==> src/rtl/snitch_vfpr_wr_sched.sv <==
// snitch_vfpr_wr_sched
// Shares the single VFPR write port among NumReq writeback sources with a
// round-robin arbiter and a grant lock. Counts accepted-but-unacknowledged
// writes, raises a sticky error on an unexpected acknowledge, and optionally
// flags read-after-write hazards against the VFPR read-port addresses.
// Optional feature macro: SNITCH_VFPR_WR_SCHED_HAZARD_EN compiles in the
// in-flight address FIFO and the hazard comparators; without it hazard_o is 0.
module snitch_vfpr_wr_sched #(
  parameter int unsigned NumReq         = 2,
  parameter int unsigned AddrWidth      = 16,
  parameter int unsigned DataWidth      = 64,
  parameter int unsigned MaxOutstanding = 4
) (
  input  logic                                 clk_i,
  input  logic                                 rst_ni,
  input  logic [NumReq-1:0]                    req_valid_i,
  output logic [NumReq-1:0]                    req_ready_o,
  input  logic [NumReq-1:0][AddrWidth-1:0]     req_addr_i,
  input  logic [NumReq-1:0][DataWidth-1:0]     req_data_i,
  input  logic [NumReq-1:0][DataWidth/8-1:0]   req_strb_i,
  output logic                                 wr_q_valid_o,
  input  logic                                 wr_q_ready_i,
  output logic [AddrWidth-1:0]                 wr_addr_o,
  output logic [DataWidth-1:0]                 wr_data_o,
  output logic [DataWidth/8-1:0]               wr_strb_o,
  input  logic                                 wr_p_valid_i,
  input  logic [2:0][AddrWidth-1:0]            chk_addr_i,
  input  logic [2:0]                           chk_en_i,
  output logic [2:0]                           hazard_o,
  output logic                                 idle_o,
  output logic                                 err_o
);

  localparam int unsigned IdxWidth = (NumReq > 1) ? $clog2(NumReq) : 1;
  localparam int unsigned CntWidth = $clog2(MaxOutstanding) + 1;

  typedef logic [IdxWidth-1:0] idx_t;
  typedef logic [CntWidth-1:0] cnt_t;

  localparam idx_t LastIdx = idx_t'(NumReq - 1);
  localparam cnt_t CntMax  = cnt_t'(MaxOutstanding);

  idx_t rr_q, rr_d;
  idx_t lock_idx_q, lock_idx_d;
  logic lock_q, lock_d;
  cnt_t cnt_q, cnt_d;
  logic err_q, err_d;

  idx_t gnt_idx;
  logic any_valid;
  logic full;
  logic handshake;
  logic ack_pop;
  logic ack_err;

  assign any_valid    = |req_valid_i;
  // full comes straight from the registered count, so an ack in the same
  // cycle cannot reopen the port; issue resumes one cycle later.
  assign full         = (cnt_q == CntMax);
  assign wr_q_valid_o = any_valid & ~full;
  assign handshake    = wr_q_valid_o & wr_q_ready_i;
  assign ack_pop      = wr_p_valid_i & (cnt_q != '0);
  assign ack_err      = wr_p_valid_i & (cnt_q == '0);

  // Pick the first valid requester at or after rr_q; a held grant overrides
  always_comb begin
    int unsigned cand;
    idx_t        cand_idx;
    logic        found;
    gnt_idx  = rr_q;
    cand     = 0;
    cand_idx = '0;
    found    = 1'b0;
    if (lock_q) begin
      gnt_idx = lock_idx_q;
    end else begin
      for (int unsigned k = 0; k < NumReq; k++) begin
        cand = 32'(rr_q) + k;
        if (cand >= NumReq) begin
          cand = cand - NumReq;
        end
        cand_idx = idx_t'(cand);
        if (!found && req_valid_i[cand_idx]) begin
          gnt_idx = cand_idx;
          found   = 1'b1;
        end
      end
    end
  end

  assign wr_addr_o = req_addr_i[gnt_idx];
  assign wr_data_o = req_data_i[gnt_idx];
  assign wr_strb_o = req_strb_i[gnt_idx];

  // Only the granted requester sees the downstream ready (gated by full)
  always_comb begin
    req_ready_o          = '0;
    req_ready_o[gnt_idx] = wr_q_ready_i & ~full;
  end

  // Rotate priority and drop the lock on handshake; hold the grant otherwise
  always_comb begin
    rr_d       = rr_q;
    lock_d     = lock_q;
    lock_idx_d = lock_idx_q;
    cnt_d      = cnt_q;
    err_d      = err_q | ack_err;
    if (handshake) begin
      rr_d   = (gnt_idx == LastIdx) ? '0 : gnt_idx + 1'b1;
      lock_d = 1'b0;
    end else if (wr_q_valid_o) begin
      lock_d     = 1'b1;
      lock_idx_d = gnt_idx;
    end
    case ({handshake, ack_pop})
      2'b10:   cnt_d = cnt_q + 1'b1;
      2'b01:   cnt_d = cnt_q - 1'b1;
      default: cnt_d = cnt_q;
    endcase
  end

  // Arbitration, outstanding count and sticky error state
  always_ff @(posedge clk_i or negedge rst_ni) begin
    if (!rst_ni) begin
      rr_q       <= '0;
      lock_q     <= 1'b0;
      lock_idx_q <= '0;
      cnt_q      <= '0;
      err_q      <= 1'b0;
    end else begin
      rr_q       <= rr_d;
      lock_q     <= lock_d;
      lock_idx_q <= lock_idx_d;
      cnt_q      <= cnt_d;
      err_q      <= err_d;
    end
  end

  assign err_o  = err_q;
  assign idle_o = ~any_valid & (cnt_q == '0);

`ifdef SNITCH_VFPR_WR_SCHED_HAZARD_EN
  localparam int unsigned PtrWidth = (MaxOutstanding > 1) ? $clog2(MaxOutstanding) : 1;
  typedef logic [PtrWidth-1:0] ptr_t;
  localparam ptr_t LastPtr = ptr_t'(MaxOutstanding - 1);

  logic [AddrWidth-1:0]      fifo_q [MaxOutstanding];
  logic [AddrWidth-1:0]      fifo_d [MaxOutstanding];
  logic [MaxOutstanding-1:0] vld_q, vld_d;
  ptr_t                      wr_ptr_q, wr_ptr_d;
  ptr_t                      rd_ptr_q, rd_ptr_d;

  // Retire the oldest address on ack, then append the granted address;
  // pop and push never collide on one slot because a pop needs cnt>0 and
  // a push needs cnt<MaxOutstanding.
  always_comb begin
    fifo_d   = fifo_q;
    vld_d    = vld_q;
    wr_ptr_d = wr_ptr_q;
    rd_ptr_d = rd_ptr_q;
    if (ack_pop) begin
      vld_d[rd_ptr_q] = 1'b0;
      rd_ptr_d        = (rd_ptr_q == LastPtr) ? '0 : rd_ptr_q + 1'b1;
    end
    if (handshake) begin
      fifo_d[wr_ptr_q] = wr_addr_o;
      vld_d[wr_ptr_q]  = 1'b1;
      wr_ptr_d         = (wr_ptr_q == LastPtr) ? '0 : wr_ptr_q + 1'b1;
    end
  end

  // In-flight address storage and pointers
  always_ff @(posedge clk_i or negedge rst_ni) begin
    if (!rst_ni) begin
      for (int unsigned e = 0; e < MaxOutstanding; e++) begin
        fifo_q[e] <= '0;
      end
      vld_q    <= '0;
      wr_ptr_q <= '0;
      rd_ptr_q <= '0;
    end else begin
      fifo_q   <= fifo_d;
      vld_q    <= vld_d;
      wr_ptr_q <= wr_ptr_d;
      rd_ptr_q <= rd_ptr_d;
    end
  end

  // A read port is hazardous if its address is still in flight or is the
  // write being offered to the VFPR this cycle.
  for (genvar gi = 0; gi < 3; gi++) begin : g_hazard
    logic [MaxOutstanding-1:0] entry_hit;
    for (genvar gj = 0; gj < MaxOutstanding; gj++) begin : g_entry
      assign entry_hit[gj] = vld_q[gj] & (fifo_q[gj] == chk_addr_i[gi]);
    end
    assign hazard_o[gi] = chk_en_i[gi] &
                          ((|entry_hit) | (wr_q_valid_o & (wr_addr_o == chk_addr_i[gi])));
  end
`else
  // Hazard tracking compiled out: only the outstanding count remains.
  logic unused_chk;
  assign unused_chk = ^{chk_addr_i, chk_en_i};
  assign hazard_o   = 3'b000;
`endif

endmodule

==> config.mk <==
export PLATFORM = asap7
export DESIGN_NAME = snitch_vfpr_wr_sched
export DESIGN_NICKNAME = d
export VERILOG_FILES = /design/src/rtl/snitch_vfpr_wr_sched.sv
export SDC_FILE = /design/constraint.sdc
export NUM_CORES = 1
export LEC_CHECK = 0
export BUFFER_PORTS_ARGS = -buffer_cell BUFx3_ASAP7_75t_R
export CORE_AREA = 1 1 10.3 10.5
export CORNER = BC
export DETAILED_ROUTE_END_ITERATION = 8
export DIE_AREA = 0 0 11.3 11.5
export PLACE_DENSITY = 0.91
export RECOVER_POWER = 100
export SLEW_MARGIN = 20
export SYNTH_ARGS = -nofsm -noshare
export SYNTH_HDL_FRONTEND = slang
export SYNTH_SLANG_ARGS = --single-unit
==> constraint.sdc <==
# times in ps, capacitances in fF
create_clock -name clk_i -period 510 [get_ports clk_i]
set_input_delay 102 -clock clk_i [delete_from_list [all_inputs] [get_ports clk_i]]
set_output_delay 102 -clock clk_i [all_outputs]
set_load 3 [all_outputs]
==> summary.txt <==
ROUTE
------------------------------------------------------------------------------------------------------
Via-to-Cell Ratio                                                                                7.048
Pre-antenna DRT Iters                                                                                3
Drt drc                                                                                              0
Starting DRT DRC Count                                                                             224
Routed length per placed instance                                                             2.257 µm
Final wirelength                                                                               1316 µm
Total via count in the routed design                                                              4109
Number of routed nets with antenna violations                                                        0

CTS
------------------------------------------------------------------------------------------------------
Number of gates resized after CTS                                                                    0
Clock Tree Buf Depth                                                                                 2
Root buf cell                                                                             BUFx2_ASAP7_75t_R
Clock latency reported for the late side of the worst-skew pair                                  28 ps
Hold-fix buffers at CTS                                                                              0
Post-CTS Setup Inserts                                                                               0
H-tree Lvls                                                                                          1
Number of buffers added by the clock tree synthesis step                                             3
Clock tree from TritonCTS                                                                        built
Clock transition at the register clock pins on the worst setup and hold paths after CTS          12 ps
CTS sink count                                                                                       7

STA
------------------------------------------------------------------------------------------------------
Post-route clock skew                                                                         2.159 ps
Max Transition Viols Final                                                                           0
Tmin final                                                                                    445.3 ps
Accumulated negative setup slack                                                                  0 ps
Final setup fails                                                                                    0
Hold Fails Final Rpt                                                                                 0
Slew at the pin closest to its max-slew limit                                                 247.7 ps
Tcrit/Tclk final                                                                                87.32%
Unrepaired setup endpoints after global routing                                                     no
Relative slew slack                                                                             22.61%
Maximum clock frequency                                                                      2.246 GHz

SETUP PATH
------------------------------------------------------------------------------------------------------
Kind of start point of the critical path                                                    input port
Crit path max fanout                                                                                58
Critical path capture point type                                                            output pin
Data required, critical path                                                                    408 ps
Data arrival time at the worst-slack endpoint                                                   343 ps
Critical path start-end classification                                                          in2out

SYNTHESIS
------------------------------------------------------------------------------------------------------
Sequential-to-total area share from yosys stat                                                  9.712%
Adder-Cell Fraction of Synth Area                                                              0.4803%
Distinct cells, synth                                                                               22
Main combinational cell family by area after synthesis                                    compound AO/OA/AOI/OAI gates
Number of storage elements in the synthesis netlist                                                  7
Xor and xnor area share after synthesis                                                         1.174%
Cell type with the highest aggregate area in the netlist                                  OA211x2_ASAP7_75t_R
Netlist area before placement                                                                27.32 µm²
Compound-cell area share of the yosys netlist                                                   71.66%
Top area cells in the synthesized netlist                                                 OA211x2_ASAP7_75t_R 38%, AO21x1_ASAP7_75t_R 29%, BUFx2_ASAP7_75t_R 10%
Synthesis warning total                                                                              1
Synthesized instance count                                                                         265
Share of Yosys cell area claimed by the top area cell type                                      38.42%
Syn_area_per_cell                                                                           0.1031 µm²
Area share of and/or/nand/nor cells after synthesis                                             4.322%

PLACED DESIGN
------------------------------------------------------------------------------------------------------
Buffers added on ports                                                                             274
HPWL after detailed placement                                                                  1072 µm
Cell area reported after detailed placement                                                  51.23 µm²
DP Cell Count                                                                                      579
Final Wtd Congestion                                                                            0.5731

LAYOUT
------------------------------------------------------------------------------------------------------
Proportion of layout cells with a drive suffix above 1                                          75.34%
Signed area change from the synthesized netlist to the final layout                             83.14%
Number of nets in the finished design                                                              749
Post-Layout Cell Count                                                                             583
Total non-filler cell area in the finished layout                                            50.04 µm²
Fillers                                                                                            509
Inserted Diodes                                                                                      0
Share of the core filled with cells in the final layout                                         59.03%

POWER AND IR DROP
------------------------------------------------------------------------------------------------------
Switching component of the power                                                             0.3262 mW
Fraction of power spent switching nets                                                          48.79%
Power share of the sequential group                                                               6.5%
Static leakage                                                                                29.61 nW
Share of power burned in combinational logic                                                     90.8%
Power Internal                                                                               0.3424 mW
Share of total power in the clock network                                                         2.7%
Pwr Density                                                                               13360 nW/µm²
IR drop worst, VDD                                                                             3007 µV

DIE
------------------------------------------------------------------------------------------------------
Vertical die dimension                                                                        11.50 µm
Initial core utilization                                                                        32.23%
Die Area                                                                                     130.0 µm²
Number of rows in the core area                                                                     34
Core ar.                                                                                     84.77 µm²
Number of placed I/O pins                                                                          329
Die Width                                                                                     11.30 µm

GLOBAL ROUTING
------------------------------------------------------------------------------------------------------
First-pass GRT wire length                                                                     1934 µm
Overall global routing resource usage                                                           11.51%
Vias in the first global route                                                                    3825
Largest net degree at the start of global routing                                                   92
Aggregate global routing overflow                                                                    0

MIN PATH
------------------------------------------------------------------------------------------------------
Worst min path class                                                                           reg2reg

JOB
------------------------------------------------------------------------------------------------------
Max-cap violations                                                                                   0

RUN STATUS
------------------------------------------------------------------------------------------------------
Status                                                                                       completed

-- flip-flops by register name, indices dropped and copies added, names as in the netlist --
name	flops
cnt_q	3
err_o	1
lock_idx_q	1
lock_q	1
rr_q	1
-- cell usage in the layout (no fill, tap or decap), types with 2 or more instances in the layout --
cell type                Yosys  final
INVx1_ASAP7_75t_R            8      8
OA211x2_ASAP7_75t_R         90     90
NOR2x1_ASAP7_75t_R           2      2
AO21x1_ASAP7_75t_R          90     90
TIELOx1_ASAP7_75t_R          1      3
OA21x2_ASAP7_75t_R           7      7
BUFx2_ASAP7_75t_R           39    101
NAND2x1_ASAP7_75t_R          4      3
DFFASRHQNx1_ASAP7_75t_R      7      7
TIEHIx1_ASAP7_75t_R          1      7
OAI21x1_ASAP7_75t_R          3      3
AND2x2_ASAP7_75t_R           2      2
BUFx3_ASAP7_75t_R            2    181
-- path summary, 6_finish.rpt --
kind	start	end	slack, ps	cells after the start
max	req_valid_i[0]	wr_data_o[57]	65	7
min	err_o	err_o	47	2
max reg2reg	lock_q	rr_q	278	5
min reg2reg	err_o	err_o	47	2
max in group asynchronous	rst_ni	lock_q	428	1
min in group asynchronous	rst_ni	err_o	69	1
-- synthesized netlist by cell type --
cell type and number:
OR2x2_ASAP7_75t_R 1, BUFx2_ASAP7_75t_R 39, INVx1_ASAP7_75t_R 8, MAJx2_ASAP7_75t_R 1, OA211x2_ASAP7_75t_R 90, TIEHIx1_ASAP7_75t_R 1, AND2x2_ASAP7_75t_R 2, OR4x1_ASAP7_75t_R 1
OA21x2_ASAP7_75t_R 7, XOR2x2_ASAP7_75t_R 1, XNOR2x2_ASAP7_75t_R 1, OA22x2_ASAP7_75t_R 1, OR5x1_ASAP7_75t_R 1, AND3x1_ASAP7_75t_R 1, OR3x1_ASAP7_75t_R 1, TIELOx1_ASAP7_75t_R 1
AO21x1_ASAP7_75t_R 90, NOR2x1_ASAP7_75t_R 2, OAI21x1_ASAP7_75t_R 3, BUFx3_ASAP7_75t_R 2, DFFASRHQNx1_ASAP7_75t_R 7, NAND2x1_ASAP7_75t_R 4
-- per-layer routing --
layer / routed length, µm / up-vias / GRT usage (%)
M6: 0 / 2 / 0
M4: 255 / 166 / 5.620
M7: 0 / - / 0
M2: 356 / 1979 / 22.85
M5: 166 / 2 / 7.977
M1: - / 1523 / -
M3: 537 / 437 / 20.72
-- final cells by class --
| class | instances | area, µm² | area share (%) |
|---|---|---|---|
| Clock buffer | 4 | 0.2916 | 0.5828 |
| Inverter | 8 | 0.3499 | 0.6993 |
| Multi-Input combinational cell | 207 | 21.27 | 42.51 |
| Sequential cell | 7 | 2.654 | 5.303 |
| Tap cell | 68 | 1.983 | 3.963 |
| Tie cell | 10 | 0.4374 | 0.8741 |
| Timing Repair Buffer | 279 | 23.05 | 46.07 |
-- power groups by stage --
stage               registers (mW)  clock network, mW  logic [mW]
floorplan                   0.0415                  0       0.435
global placement            0.0432                  0       0.649
detailed placement          0.0437                  0       0.653
CTS                         0.0435             0.0182       0.654
global route                0.0439             0.0191       0.629
finish                      0.0434             0.0181       0.607
-- critical path: stages --
cell and delay (ps):
BUFx3_ASAP7_75t_R 12, INVx1_ASAP7_75t_R 8, MAJx2_ASAP7_75t_R 45, BUFx2_ASAP7_75t_R 67
OA211x2_ASAP7_75t_R 47, AO21x1_ASAP7_75t_R 17, BUFx2_ASAP7_75t_R 17
-- cells by family (layout without fill, tap and decap cells) --
kind of cell	Yosys count	count (layout)
xor gates and xnor gates	2	2
and+or+nand+nor	13	13
other	2	10
adders and majority gates	1	1
DFF	7	7
AOI/OAI and AO/OA	191	191
buffers and inverters	49	291
-- metrics by stage --
| step | hold slack, ps | total power [mW] | setup slack [ps] |
|---|---|---|---|
| final | 47.32 | 0.6687 | 64.68 |
| after global routing | 48.17 | 0.6922 | 57.68 |
| after CTS | 47.57 | 0.7156 | 124.3 |
| after detailed placement | 46.90 | 0.6966 | 124.5 |
| after global placement | 46.76 | 0.6922 | 124.1 |
| after floorplan | 46.84 | 0.4768 | 188.5 |
Power figures use the tool's default switching activity.
